$ cat src/rtl/seg_display_arbiter_if.sv
// Requester/display bundle for seg_display_arbiter: two request channels in,
// grant pulses and the latched digit/dot/ownership view out.
interface seg_display_arbiter_if;
  logic        req_a;
  logic [15:0] data_a;
  logic [3:0]  dots_a;
  logic        gnt_a;
  logic        req_b;
  logic [15:0] data_b;
  logic [3:0]  dots_b;
  logic        gnt_b;
  logic [3:0]  dig_3, dig_2, dig_1, dig_0;
  logic        dot_3, dot_2, dot_1, dot_0;
  logic [1:0]  owner;
  logic        locked;

  modport master (
    output req_a, data_a, dots_a, req_b, data_b, dots_b,
    input  gnt_a, gnt_b, dig_3, dig_2, dig_1, dig_0, dot_3, dot_2, dot_1, dot_0,
    input  owner, locked
  );

  modport slave (
    input  req_a, data_a, dots_a, req_b, data_b, dots_b,
    output gnt_a, gnt_b, dig_3, dig_2, dig_1, dig_0, dot_3, dot_2, dot_1, dot_0,
    output owner, locked
  );
endinterface

$ cat src/rtl/seg_display_arbiter.sv
// Two-requester arbiter for a shared 4-digit seven-segment display with a
// minimum owner dwell time and round-robin resolution of simultaneous requests.
module seg_display_arbiter #(
  parameter int unsigned DWELL = 100_000_000,
  parameter int unsigned CW    = 27
) (
  input logic                  clk,
  input logic                  rst_n,
  seg_display_arbiter_if.slave bus
);

  typedef enum logic [1:0] {StIdle, StDwell, StFree} state_e;

  localparam logic [1:0]    OwnNone = 2'b00;
  localparam logic [1:0]    OwnA    = 2'b01;
  localparam logic [1:0]    OwnB    = 2'b10;
  localparam logic [CW-1:0] LastCnt = CW'(DWELL - 1);

  state_e        state_q, state_d;
  logic [CW-1:0] count_q, count_d;
  logic          rr_q, rr_d;  // 0: A wins the next tie, 1: B wins
  logic [1:0]    owner_q, owner_d;
  logic [15:0]   disp_q, disp_d;
  logic [3:0]    dots_q, dots_d;
  logic          gnt_a_q, gnt_a_d;
  logic          gnt_b_q, gnt_b_d;
  logic          locked_q, locked_d;

  logic own_is_a, own_req, oth_req;
  logic lat_a, lat_b;

  assign own_is_a = (owner_q == OwnA);
  assign own_req  = own_is_a ? bus.req_a : bus.req_b;
  assign oth_req  = own_is_a ? bus.req_b : bus.req_a;

  always_comb begin
    state_d = state_q;
    count_d = count_q;
    rr_d    = rr_q;
    owner_d = owner_q;
    disp_d  = disp_q;
    dots_d  = dots_q;
    gnt_a_d = 1'b0;
    gnt_b_d = 1'b0;
    lat_a   = 1'b0;
    lat_b   = 1'b0;

    unique case (state_q)
      StIdle: begin
        if (bus.req_a && bus.req_b) begin
          lat_a   = ~rr_q;
          lat_b   = rr_q;
          owner_d = rr_q ? OwnB : OwnA;
          rr_d    = ~rr_q;
          count_d = '0;
          state_d = StDwell;
        end else if (bus.req_a || bus.req_b) begin
          lat_a   = bus.req_a;
          lat_b   = bus.req_b;
          owner_d = bus.req_a ? OwnA : OwnB;
          count_d = '0;
          state_d = StDwell;
        end
      end
      StDwell: begin
        // Owner may stream updates, but the dwell window is never restarted.
        lat_a = own_req && own_is_a;
        lat_b = own_req && !own_is_a;
        if (count_q == LastCnt) begin
          state_d = StFree;
        end else begin
          count_d = count_q + CW'(1);
        end
      end
      StFree: begin
        if (oth_req) begin
          lat_a   = !own_is_a;
          lat_b   = own_is_a;
          owner_d = own_is_a ? OwnB : OwnA;
          rr_d    = !own_is_a;
          count_d = '0;
          state_d = StDwell;
        end else begin
          lat_a = own_req && own_is_a;
          lat_b = own_req && !own_is_a;
        end
      end
      default: state_d = StIdle;
    endcase

    if (lat_a) begin
      disp_d  = bus.data_a;
      dots_d  = bus.dots_a;
      gnt_a_d = 1'b1;
    end else if (lat_b) begin
      disp_d  = bus.data_b;
      dots_d  = bus.dots_b;
      gnt_b_d = 1'b1;
    end

    locked_d = (state_d == StDwell);
  end

  always_ff @(posedge clk or negedge rst_n) begin
    if (!rst_n) begin
      state_q  <= StIdle;
      count_q  <= '0;
      rr_q     <= 1'b0;
      owner_q  <= OwnNone;
      disp_q   <= '0;
      dots_q   <= '0;
      gnt_a_q  <= 1'b0;
      gnt_b_q  <= 1'b0;
      locked_q <= 1'b0;
    end else begin
      state_q  <= state_d;
      count_q  <= count_d;
      rr_q     <= rr_d;
      owner_q  <= owner_d;
      disp_q   <= disp_d;
      dots_q   <= dots_d;
      gnt_a_q  <= gnt_a_d;
      gnt_b_q  <= gnt_b_d;
      locked_q <= locked_d;
    end
  end

  assign bus.gnt_a  = gnt_a_q;
  assign bus.gnt_b  = gnt_b_q;
  assign bus.dig_3  = disp_q[15:12];
  assign bus.dig_2  = disp_q[11:8];
  assign bus.dig_1  = disp_q[7:4];
  assign bus.dig_0  = disp_q[3:0];
  assign bus.dot_3  = dots_q[3];
  assign bus.dot_2  = dots_q[2];
  assign bus.dot_1  = dots_q[1];
  assign bus.dot_0  = dots_q[0];
  assign bus.owner  = owner_q;
  assign bus.locked = locked_q;

endmodule

$ cat src/flat_wrapper.sv
// flat-port wrapper written by rule: the top's interface ports become plain ports
module seg_display_arbiter_flat 
#(
  parameter int unsigned DWELL = 100_000_000,
  parameter int unsigned CW    = 27
)
  (clk, rst_n, bus_req_a, bus_data_a, bus_dots_a, bus_req_b, bus_data_b, bus_dots_b, bus_gnt_a, bus_gnt_b, bus_dig_3, bus_dig_2, bus_dig_1, bus_dig_0, bus_dot_3, bus_dot_2, bus_dot_1, bus_dot_0, bus_owner, bus_locked);
  seg_display_arbiter_if bus_i ();
  input logic clk;
  input logic rst_n;
  input wire logic [$bits(bus_i.req_a)-1:0] bus_req_a;
  input wire logic [$bits(bus_i.data_a)-1:0] bus_data_a;
  input wire logic [$bits(bus_i.dots_a)-1:0] bus_dots_a;
  input wire logic [$bits(bus_i.req_b)-1:0] bus_req_b;
  input wire logic [$bits(bus_i.data_b)-1:0] bus_data_b;
  input wire logic [$bits(bus_i.dots_b)-1:0] bus_dots_b;
  output wire logic [$bits(bus_i.gnt_a)-1:0] bus_gnt_a;
  output wire logic [$bits(bus_i.gnt_b)-1:0] bus_gnt_b;
  output wire logic [$bits(bus_i.dig_3)-1:0] bus_dig_3;
  output wire logic [$bits(bus_i.dig_2)-1:0] bus_dig_2;
  output wire logic [$bits(bus_i.dig_1)-1:0] bus_dig_1;
  output wire logic [$bits(bus_i.dig_0)-1:0] bus_dig_0;
  output wire logic [$bits(bus_i.dot_3)-1:0] bus_dot_3;
  output wire logic [$bits(bus_i.dot_2)-1:0] bus_dot_2;
  output wire logic [$bits(bus_i.dot_1)-1:0] bus_dot_1;
  output wire logic [$bits(bus_i.dot_0)-1:0] bus_dot_0;
  output wire logic [$bits(bus_i.owner)-1:0] bus_owner;
  output wire logic [$bits(bus_i.locked)-1:0] bus_locked;
  assign bus_i.req_a = bus_req_a;
  assign bus_i.data_a = bus_data_a;
  assign bus_i.dots_a = bus_dots_a;
  assign bus_i.req_b = bus_req_b;
  assign bus_i.data_b = bus_data_b;
  assign bus_i.dots_b = bus_dots_b;
  assign bus_gnt_a = bus_i.gnt_a;
  assign bus_gnt_b = bus_i.gnt_b;
  assign bus_dig_3 = bus_i.dig_3;
  assign bus_dig_2 = bus_i.dig_2;
  assign bus_dig_1 = bus_i.dig_1;
  assign bus_dig_0 = bus_i.dig_0;
  assign bus_dot_3 = bus_i.dot_3;
  assign bus_dot_2 = bus_i.dot_2;
  assign bus_dot_1 = bus_i.dot_1;
  assign bus_dot_0 = bus_i.dot_0;
  assign bus_owner = bus_i.owner;
  assign bus_locked = bus_i.locked;
  seg_display_arbiter #(.DWELL(DWELL), .CW(CW)) u_core (.clk(clk), .rst_n(rst_n), .bus(bus_i));
endmodule
$ cat config.mk
export PLATFORM = ihp-sg13g2
export DESIGN_NAME = seg_display_arbiter_flat
export DESIGN_NICKNAME = d
export VERILOG_FILES = /design/src/rtl/seg_display_arbiter_if.sv /design/src/rtl/seg_display_arbiter.sv /design/src/flat_wrapper.sv
export SDC_FILE = /design/constraint.sdc
export NUM_CORES = 1
export LEC_CHECK = 0
export ABC_AREA = 1
export BUFFER_PORTS_ARGS = -buffer_cell sg13g2_buf_2
export CAP_MARGIN = 10
export CORE_MARGIN = 22
export CORE_UTILIZATION = 38
export DETAILED_ROUTE_END_ITERATION = 10
export GPL_TIMING_DRIVEN = 0
export HOLD_SLACK_MARGIN = 0.15
export SYNTH_ARGS = -nofsm -noshare
export SYNTH_HDL_FRONTEND = slang
export SYNTH_SLANG_ARGS = --single-unit
export TNS_END_PERCENT = 100
$ cat constraint.sdc
create_clock -name clk -period 3.63 [get_ports clk]
set_clock_uncertainty 0.05 [all_clocks]
set_input_delay 0.1815 -clock clk [delete_from_list [all_inputs] [get_ports clk]]
set_output_delay 0.1815 -clock clk [all_outputs]
set_load 0.03 [all_outputs]
==> results of run 1 <==
what timing repair did:
| action | CTS | global route |
|---|---|---|
| hold endpoints to repair | 20 | 0 |
| gates resized for setup | 0 | 0 |
| hold buffers | 40 | 0 |
layout by cell type, fill, tap and decap left out, types with 11 or more instances in the layout:
cell,Yosys,layout
a21oi_1,38,38
nor2_1,48,48
dfrbpq_1,54,54
o21ai_1,31,31
buf_1,10,31
nand3_1,11,11
nand2_1,42,42
buf_2,0,68
nand2b_1,24,24
inv_1,32,34
dlygate4sd3_1,0,40
flip-flops by register name, summed over array words and instances, names as in the netlist:
| register | cells |
|---|---|
| u_core.state_q | 1 |
| u_core.bus.gnt_b | 1 |
| u_core.disp_q | 16 |
| u_core.bus.locked | 1 |
| u_core.rr_q | 1 |
| u_core.bus.owner | 2 |
| u_core.count_q | 27 |
| u_core.dots_q | 4 |
| u_core.bus.gnt_a | 1 |
final cells by class:
cell class              instances  area share
inverters                      37      0.0324
multi-input cells             241       0.318
clock buffers                   9      0.0194
clock inverters                 2     0.00162
repair buffers                129       0.212
plain buffers                  13      0.0232
flip-flops and latches         54       0.393
synth_stat cells, types with 8 or more instances:
library cell,count,area (µm²)
nand2_2,10,109
dfrbpq_1,54,2650
nand3_1,11,99.8
a21oi_1,38,345
buf_1,10,72.6
inv_1,32,174
o21ai_1,31,281
nand2b_1,24,218
nor2_1,48,348
nor3_1,8,72.6
nand2_1,42,305
path summary, 6_finish.rpt:
kind | endpoint | depth (start not counted)
max in group asynchronous | u_core.disp_q[11]$_DFFE_PN0P_ | 4
min in group asynchronous | u_core.disp_q[12]$_DFFE_PN0P_ | 2
min reg2reg | u_core.bus.owner[1]$_DFFE_PN0P_ | 2
min | u_core.state_q[1]$_DFF_PN0_ | 4
max reg2reg | u_core.dots_q[2]$_DFFE_PN0P_ | 10
max | u_core.dots_q[2]$_DFFE_PN0P_ | 10
critical path: cells and delay by family, from the launching register on:
kind                   cells  cell delay, ns
buffers and inverters      3            0.74
AO/OA/AOI/OAI              3            0.24
flip-flops                 1            0.23
AND/OR/NAND/NOR            4            0.48
cells by family after synthesis:
| family | share of synthesized area |
|---|---|
| AND/OR/NAND/NOR | 0.275 |
| AO/OA/AOI/OAI | 0.140 |
| flip-flops | 0.513 |
| buffers and inverters | 0.0724 |
where the power goes:
group,switching (mW),total (mW),internal (mW)
Sequential,0.0495,1.02,0.974
Combinational,0.236,0.456,0.219
Clock,0.134,0.228,0.0934
Total,0.420,1.71,1.29
per-layer routing:
metal | routed length [µm] | vias to the layer above | track usage | share of wire
Metal1 | - | 1442 | - | -
Metal2 | 5680 | 1283 | 0.144 | 0.49
Metal3 | 5760 | 44 | 0.106 | 0.50
Metal4 | 147 | 4 | 0 | 0.013
Metal5 | 8 | - | 0 | 0.00069
==> results.py, run 1 <==
metrics = {
    "yosys": {
        "ys_ff_latch": 54,
        "yosys.cell_types.count": 27,
        "synthesis.nets": 389,
        "yosys_warnings": 1,
        "syn_area_um2": 5160,
        "ys_seq_area_frac": 0.513,
        "syn_inst": 345,
        "ys.flop_type": "dfrbpq_1",
        "synth.avg_cell_area_um2": 15.0,
    },
    "setup_path": {
        "criticalPathCategory": "flip-flop to flip-flop",
        "r2r_setup_slack_ns": 1.78,
        "crit_path_end_kind": "flip-flop",
        "r2r_start": "u_core.bus.locked$_DFF_PN0_",
        "slowest_delay_ns": 0.41,
        "startpoint": "u_core.bus.locked$_DFF_PN0_",
        "worst_path_max_delay_cell": "dlygate4sd3_1",
        "critPathRequiredTime_ns": 3.70,
        "path_cells": "nor2b_1 -> a22oi_1 -> nand2_1 -> nand2_1 -> o21ai_1 -> buf_1 -> buf_1 -> nand2b_1 -> o21ai_1 -> dlygate4sd3_1",
        "crit_fanout": 8,
        "start_kind": "flip-flop",
        "arrival_ns": 1.92,
    },
    "cts": {
        "postCtsSetupBuffers": 0,
        "cts_tree": "built",
        "root_buffer": "buf_4",
        "cts.sinks": 54,
        "cts_buffer_depth": 2,
        "cts_buffers": 9,
        "h-tree-depth": 3,
        "insertion_delay_ns": 0.24,
        "cts.clk_slew.worst_paths_ns": 0.06,
    },
    "die": {
        "initial_core_util": 0.392,
        "ios": 69,
        "taps": 0,
        "die_w_um": 161,
        "rows": 30,
        "die_h_um": 161,
        "die_area_um2": 25800,
        "coreArea_um2": 13200,
    },
    "job": {
        "cap_viol_max_count": 0,
    },
    "timing": {
        "final.min_clock_period_ns": 1.85,
        "whs_ns": 0.181,
        "finalSetupViolations": 0,
        "max_freq_ghz": 0.541,
        "fin_tns_setup_ns": 0,
        "final.setup.worst_slack_ns": 1.78,
        "maxSlewViolCount": 0,
        "relSlewSlack": 0.900,
        "drv_fanout": 0,
        "rsz0062_at_grt": "false",
        "worstMarginPinSlew_ns": 0.250,
        "fin_crit_sh": 0.509,
        "finalHoldViolations": 0,
    },
    "outcome": {
        "status": "complete, no violations",
    },
    "grt": {
        "grt_pass1_wl_um": 18100,
        "grt_start_max_net_pins": 9,
        "antenna_found_initial": 0,
        "grt_pass1_vias": 2829,
        "grt_usage": 0.0616,
        "grt_overflow": 0,
    },
    "detailed_routing": {
        "drc_errors": 0,
        "wl_per_cell_um": 23.9,
        "vias_per_cell": 5.72,
        "via_count": 2773,
        "antenna_left": 0,
        "finalWirelength_um": 11600,
        "drtPass1Iterations": 4,
        "drt_iter0_markers": 78,
    },
    "placed_design": {
        "place_congestion": 0.588,
        "portBuffers": 68,
        "placedCellCount": 434,
        "place_worst_setup_slack_ns": 1.83,
        "placed_area_um2": 5930,
        "hpwl_um": 8850,
    },
    "layout": {
        "area_growth_pct": 30.3,
        "finalNonFillerCells": 485,
        "multi_input_area_um2": 2140,
        "antenna_cells": 0,
        "fin_area_um2": 6720,
        "final_nets": 529,
        "fill_cells": 726,
        "register_area_um2": 2650,
        "drive_gt1_frac": 0.221,
        "final_core_util": 0.510,
    },
    "pwr": {
        "fin_total_pwr_mw": 1.71,
        "cellPowerDensity_nw_per_um2": 254,
        "peakVddDrop_v": 0.00313,
        "power_leakage_nw": 453,
    },
    "hold_path": {
        "min_from": "bus_req_a",
        "hold_path_class": "input pin to flip-flop",
    },
}
(Power assumes the default switching activity.)
==> run 2, diff against run 1 <==
--- a/config.mk
+++ b/config.mk
@@ -5,7 +5,7 @@
 export SDC_FILE = /design/constraint.sdc
 export NUM_CORES = 1
 export LEC_CHECK = 0
-export ABC_AREA = 1
+export ABC_AREA = 0
 export BUFFER_PORTS_ARGS = -buffer_cell sg13g2_buf_2
 export CAP_MARGIN = 10
 export CORE_MARGIN = 22
==> constraint.sdc (replaced) <==
create_clock -name clk -period 1.63 [get_ports clk]
set_clock_uncertainty 0.05 [all_clocks]
set_input_delay 0.0815 -clock clk [delete_from_list [all_inputs] [get_ports clk]]
set_output_delay 0.0815 -clock clk [all_outputs]
set_load 0.03 [all_outputs]
==> results.py, run 2 <==
metrics = {
    "outcome": {
        "status": "complete, no violations",
    },
    "yosys": {
        "syn_area_um2": 5320,
        "ys_seq_area_frac": 0.498,
        "ys_ff_latch": 54,
        "yosysMostFrequentCell": "mux2_1",
        "yosys_warnings": 1,
        "yosys.area.top_type": "dfrbpq_1",
        "synth.avg_cell_area_um2": 18.6,
        "syn_inst": 286,
        "synth.area.top_cells": "dfrbpq_1, mux2_1, a21oi_1",
        "ys.flop_type": "dfrbpq_1",
        "ys_top_cells_by_count": "mux2_1, dfrbpq_1, nor2_1",
        "synthesis.nets": 330,
        "yosys.cell_types.count": 27,
        "post-synth-top-area-fraction": 0.498,
    },
    "timing": {
        "final.min_clock_period_ns": 1.52,
        "maxSlewViolCount": 0,
        "max_freq_ghz": 0.656,
        "rsz0062_at_grt": "false",
        "relSlewSlack": 0.899,
        "finalSetupViolations": 0,
        "worstMarginPinSlew_ns": 0.253,
        "drv_fanout": 0,
        "finalHoldViolations": 0,
        "fin_tns_setup_ns": 0,
        "fin_crit_sh": 0.935,
        "whs_ns": 0.266,
        "final.setup.worst_slack_ns": 0.107,
    },
    "cts": {
        "root_buffer": "buf_4",
        "h-tree-depth": 3,
        "cts.sinks": 54,
        "cts_buffer_depth": 2,
        "cts_buffers": 9,
        "cts_tree": "built",
        "insertion_delay_ns": 0.23,
        "cts.clk_slew.worst_paths_ns": 0.05,
    },
    "layout": {
        "multi_input_area_um2": 2480,
        "area_growth_pct": 32.7,
        "reg_top3": "u_core.count_q x27, u_core.disp_q x16, u_core.dots_q x4",
        "fill_cells": 737,
        "top_register": "u_core.count_q",
        "antenna_cells": 0,
        "finalNonFillerCells": 439,
        "final_common_cell": "buf_2",
        "final_core_util": 0.510,
        "drive_gt1_frac": 0.214,
        "largest_register_ff_count": 27,
        "most-common-layout-cells": "buf_2, mux2_1, dfrbpq_1, dlygate4sd3_1, buf_1",
        "final_nets": 483,
        "register_area_um2": 2650,
        "fin_area_um2": 7050,
    },
    "setup_path": {
        "crit_fanout": 4,
        "path_cells": "nand4_1 -> buf_4 -> buf_1 -> nor4_2 -> nand4_1 -> nor4_2 -> mux2_1",
        "worst_path_max_delay_cell": "dfrbpq_1",
        "r2r_setup_slack_ns": 0.11,
        "start_kind": "flip-flop",
        "crit_path_end_kind": "flip-flop",
        "r2r_cells": 7,
        "arrival_ns": 1.60,
        "slowest_delay_ns": 0.23,
        "criticalPathCategory": "flip-flop to flip-flop",
        "r2r_start": "u_core.count_q[2]$_DFFE_PN0P_",
        "critPathRequiredTime_ns": 1.70,
        "r2r_end": "u_core.count_q[20]$_DFFE_PN0P_",
    },
    "grt": {
        "grt_pass1_wl_um": 19000,
        "grt_start_max_net_pins": 9,
        "grt_pass1_vias": 2790,
        "antenna_found_initial": 0,
        "grt_usage": 0.0642,
        "grt_overflow": 0,
    },
    "pwr": {
        "cellPowerDensity_nw_per_um2": 662,
        "pwr-share-seq": 0.545,
        "p_int_mw": 3.40,
        "fin_total_pwr_mw": 4.67,
        "switching_share": 0.273,
        "pwr-share-clk": 0.107,
        "peakVddDrop_v": 0.00732,
        "comb_power_share": 0.349,
        "power_switching_mw": 1.27,
        "power_leakage_nw": 478,
    },
    "die": {
        "taps": 0,
        "rows": 31,
        "coreArea_um2": 13800,
        "initial_core_util": 0.384,
        "ios": 69,
        "die_area_um2": 26300,
        "die_w_um": 162,
        "die_h_um": 162,
    },
    "placed_design": {
        "hpwl_um": 8680,
        "place_congestion": 0.574,
        "placedCellCount": 378,
        "placed_area_um2": 6110,
        "portBuffers": 68,
        "place_worst_setup_slack_ns": -0.0730,
    },
    "detailed_routing": {
        "via_count": 2672,
        "finalWirelength_um": 12600,
        "antenna_left": 0,
        "drc_errors": 0,
        "drt_iter0_markers": 153,
        "drtPass1Iterations": 4,
        "vias_per_cell": 6.09,
        "wl_per_cell_um": 28.7,
    },
    "job": {
        "cap_viol_max_count": 0,
    },
    "hold_path": {
        "hold_path_class": "input pin to async pin",
    },
}
[run 2: cell types whose count changed in the layout (fill, tap and decap cells not counted), sizes merged, moves of 17 or more]
cell / before / now
mux2: 0 / 57
nand2: 52 / 6
nor2: 53 / 22
nand2b: 25 / 3
o21ai: 31 / 9
a21oi: 38 / 18
inv: 39 / 22
[run 2: repair_timing]
action / CTS / global route
hold endpoints to repair: 23 / 0
endpoints found under the setup margin: 18 / 31
hold buffers: 43 / 0
pin swaps: 4 / 4
resized for setup: 2 / 8
setup buffers: 4 / 3
[run 2: worst max-delay path: cells and delay by family, from the launching register on]
| kind | cells | cell delay, ns |
|---|---|---|
| mux | 1 | 0.20 |
| simple gates | 4 | 0.74 |
| flops | 1 | 0.23 |
| buf+inv | 2 | 0.19 |
[run 2: worst max-delay path by stage]
stage	slack [ns]	start	cells past startpoint	end
floorplan	0.23	u_core.bus.locked$_DFF_PN0_	6	u_core.disp_q[0]$_DFFE_PN0P_
global placement	0.03	u_core.count_q[4]$_DFFE_PN0P_	5	u_core.count_q[19]$_DFFE_PN0P_
detailed placement	-0.07	u_core.bus.locked$_DFF_PN0_	8	u_core.disp_q[9]$_DFFE_PN0P_
CTS	0.004	u_core.bus.locked$_DFF_PN0_	8	u_core.disp_q[9]$_DFFE_PN0P_
global route	0.003	u_core.bus.owner[1]$_DFFE_PN0P_	8	u_core.count_q[21]$_DFFE_PN0P_
finish	0.11	u_core.count_q[2]$_DFFE_PN0P_	7	u_core.count_q[20]$_DFFE_PN0P_
[run 2: logic make-up after synthesis]
group,after synthesis,synth area share
AOI/OAI and AO/OA,36,0.0686
xor gates and xnor gates,1,0.00273
buffers and inverters,33,0.0386
DFF,54,0.498
muxes,57,0.195
and+or+nand+nor,105,0.198
[run 2: layout make-up]
cell class / instances / share of cell area
multi-input cells: 199 / 0.351
inverters: 20 / 0.0154
clock buffers: 9 / 0.0185
plain buffers: 13 / 0.0136
clock inverters: 2 / 0.00154
flip-flops and latches: 54 / 0.375
repair buffers: 142 / 0.224
[run 2: metal layers]
| metal | global-route usage | vias up | routed length (µm) |
|---|---|---|---|
| Metal3 | 0.104 | 75 | 5950 |
| Metal4 | 0.00262 | 0 | 604 |
| Metal1 | - | 1377 | - |
| Metal2 | 0.157 | 1220 | 6030 |
| Metal5 | 0 | - | 0 |
[run 2: power groups by stage]
stage | clock (mW) | sequential [mW] | combinational (mW)
2_1_floorplan | 0 | 2.80 | 0.776
3_3_place_gp | 0 | 2.55 | 1.47
3_5_place_dp | 0 | 2.56 | 1.52
4_1_cts | 0.512 | 2.53 | 1.60
5_1_grt | 0.551 | 2.57 | 1.74
6_report | 0.498 | 2.54 | 1.63
==> run 3, diff against run 2 <==
--- a/config.mk
+++ b/config.mk
@@ -6,13 +6,17 @@
 export NUM_CORES = 1
 export LEC_CHECK = 0
 export ABC_AREA = 0
+export ABC_CLOCK_PERIOD_IN_PS = 2000
 export BUFFER_PORTS_ARGS = -buffer_cell sg13g2_buf_2
 export CAP_MARGIN = 10
+export CELL_PAD_IN_SITES_DETAIL_PLACEMENT = 1
+export CELL_PAD_IN_SITES_GLOBAL_PLACEMENT = 1
 export CORE_MARGIN = 22
 export CORE_UTILIZATION = 38
 export DETAILED_ROUTE_END_ITERATION = 10
 export GPL_TIMING_DRIVEN = 0
 export HOLD_SLACK_MARGIN = 0.15
+export PLACE_DENSITY_LB_ADDON = 0.1
 export SYNTH_ARGS = -nofsm -noshare
 export SYNTH_HDL_FRONTEND = slang
 export SYNTH_SLANG_ARGS = --single-unit
==> constraint.sdc (replaced) <==
create_clock -name clk -period 2 [get_ports clk]
set_clock_uncertainty 0.05 [all_clocks]
set_input_delay 0.1 -clock clk [delete_from_list [all_inputs] [get_ports clk]]
set_output_delay 0.1 -clock clk [all_outputs]
set_load 0.03 [all_outputs]
==> results.py, run 3 (synthesized netlist as in run 2, its figures left out) <==
metrics = {
    "cts": {
        "cts.sinks": 54,
        "cts.clk_slew.worst_paths_ns": 0.06,
        "cts_buffers": 9,
        "cts_buffer_depth": 2,
        "insertion_delay_ns": 0.24,
        "h-tree-depth": 3,
        "root_buffer": "buf_4",
        "cts_tree": "built",
    },
    "layout": {
        "most-common-layout-cells": "buf_2, mux2_1, dfrbpq_1, dlygate4sd3_1, buf_1",
        "final_common_cell": "buf_2",
        "top_register": "u_core.count_q",
        "antenna_cells": 0,
        "drive_gt1_frac": 0.194,
        "area_growth_pct": 30.8,
        "fill_cells": 908,
        "reg_top3": "u_core.count_q x27, u_core.disp_q x16, u_core.dots_q x4",
        "register_area_um2": 2650,
        "final_nets": 477,
        "multi_input_area_um2": 2470,
        "largest_register_ff_count": 27,
    },
    "die": {
        "initial_core_util": 0.384,
        "die_w_um": 162,
        "ios": 69,
        "coreArea_um2": 13800,
        "die_area_um2": 26300,
        "taps": 0,
        "die_h_um": 162,
        "rows": 31,
    },
    "detailed_routing": {
        "drc_errors": 0,
        "metal2Wirelength_um": 7360,
        "finalWirelength_um": 13200,
        "wl_per_cell_um": 30.6,
        "metal4_wirelength_um": 90,
        "antenna_left": 0,
        "drtPass1Iterations": 4,
        "via_count": 2629,
        "drt_iter0_markers": 118,
        "vias_per_cell": 6.07,
        "metal3RoutedLength_um": 5790,
        "topRoutingLayerUsed": "Metal4",
    },
    "setup_path": {
        "startpoint": "u_core.count_q[4]$_DFFE_PN0P_",
        "r2r_start": "u_core.count_q[4]$_DFFE_PN0P_",
        "crit_fanout": 8,
        "arrival_ns": 1.94,
        "critPathRequiredTime_ns": 2.08,
        "criticalPathCategory": "flip-flop to flip-flop",
        "start_kind": "flip-flop",
        "crit_path_end_kind": "flip-flop",
        "r2r_setup_slack_ns": 0.14,
    },
    "timing": {
        "fin_crit_sh": 0.929,
        "maxSlewViolCount": 0,
        "finalHoldViolations": 0,
        "fin_tns_setup_ns": 0,
        "rsz0062_at_grt": "false",
        "final.min_clock_period_ns": 1.86,
        "relSlewSlack": 0.822,
        "drv_fanout": 0,
        "finalSetupViolations": 0,
        "max_freq_ghz": 0.538,
        "worstMarginPinSlew_ns": 0.446,
    },
    "outcome": {
        "status": "complete, no violations",
    },
    "grt": {
        "grt_pass1_wl_um": 20400,
        "grt_start_max_net_pins": 9,
        "grt_pass1_vias": 2811,
        "antenna_found_initial": 0,
        "grt_usage": 0.0698,
        "grt_overflow": 0,
    },
    "placed_design": {
        "place_congestion": 0.521,
        "hpwl_um": 9320,
        "portBuffers": 68,
    },
    "pwr": {
        "power_switching_mw": 1.05,
        "comb_power_share": 0.353,
        "fin_total_pwr_mw": 3.86,
        "cellPowerDensity_nw_per_um2": 555,
        "pwr-share-clk": 0.110,
        "peakVddDrop_v": 0.00855,
        "p_int_mw": 2.81,
        "pwr-share-seq": 0.537,
        "switching_share": 0.272,
        "power_leakage_nw": 438,
    },
    "hold_path": {
        "hold_path_class": "input pin to flip-flop",
        "min_from": "bus_req_b",
    },
    "job": {
        "cap_viol_max_count": 0,
    },
}
run 3: area by class of cell:
type,instances,area share
buffer,13,0.0138
clock buffer,9,0.0188
clock inverter,2,0.00157
inverter,20,0.0157
multi-input combinational,199,0.355
sequential,54,0.381
timing repair buffer,136,0.215
run 3: final timing paths:
| kind | endpoint | depth (start not counted) |
|---|---|---|
| hold reg to reg | u_core.count_q[23]$_DFFE_PN0P_ | 2 |
| min in group asynchronous | u_core.count_q[24]$_DFFE_PN0P_ | 3 |
| setup / recovery | u_core.count_q[3]$_DFFE_PN0P_ | 7 |
| max in group asynchronous | u_core.disp_q[5]$_DFFE_PN0P_ | 4 |
| hold / removal | u_core.bus.owner[0]$_DFFE_PN0P_ | 4 |
| setup reg to reg | u_core.count_q[3]$_DFFE_PN0P_ | 7 |
run 3: critical path, cell delays in order, from the launching register on:
cell and delay [ns]:
dfrbpq_1 0.22, nand4_1 0.40, nor3_2 0.25, nand3_1 0.21, buf_1 0.16, buf_1 0.19, nand3_1 0.09, mux2_1 0.17
run 3: stage by stage:
step	hold slack [ns]	utilization	instances	setup slack [ns]	cell area (µm²)
after global routing	0.190	0.502	433	0.0112	6950
final	0.181	0.502	433	0.142	6950
after global placement	0.242	0.429	354	0.294	5930
after floorplan	0.147	-	286	0.604	5320
after detailed placement	0.245	0.441	377	0.155	6100
after CTS	0.175	0.501	430	0.145	6930
run 3: metal layers:
layer   vias up  GRT usage
Metal4        0          0
Metal5        -          0
Metal1     1360          -
Metal3       25      0.104
Metal2     1244      0.186
run 3: power by group through the flow:
| stage | logic, mW | registers [mW] | clock network (mW) |
|---|---|---|---|
| floorplan | 0.633 | 2.28 | 0 |
| global placement | 1.20 | 2.08 | 0 |
| detailed placement | 1.25 | 2.09 | 0 |
| CTS | 1.38 | 2.07 | 0.439 |
| global route | 1.47 | 2.09 | 0.475 |
| finish | 1.36 | 2.07 | 0.425 |
run 3: what timing repair did:
action / CTS / global route
endpoints found under the hold margin: 23 / 0
setup buffers: 0 / 3
endpoints found under the setup margin: 0 / 1
resized for setup: 0 / 0
hold buffers: 42 / 0
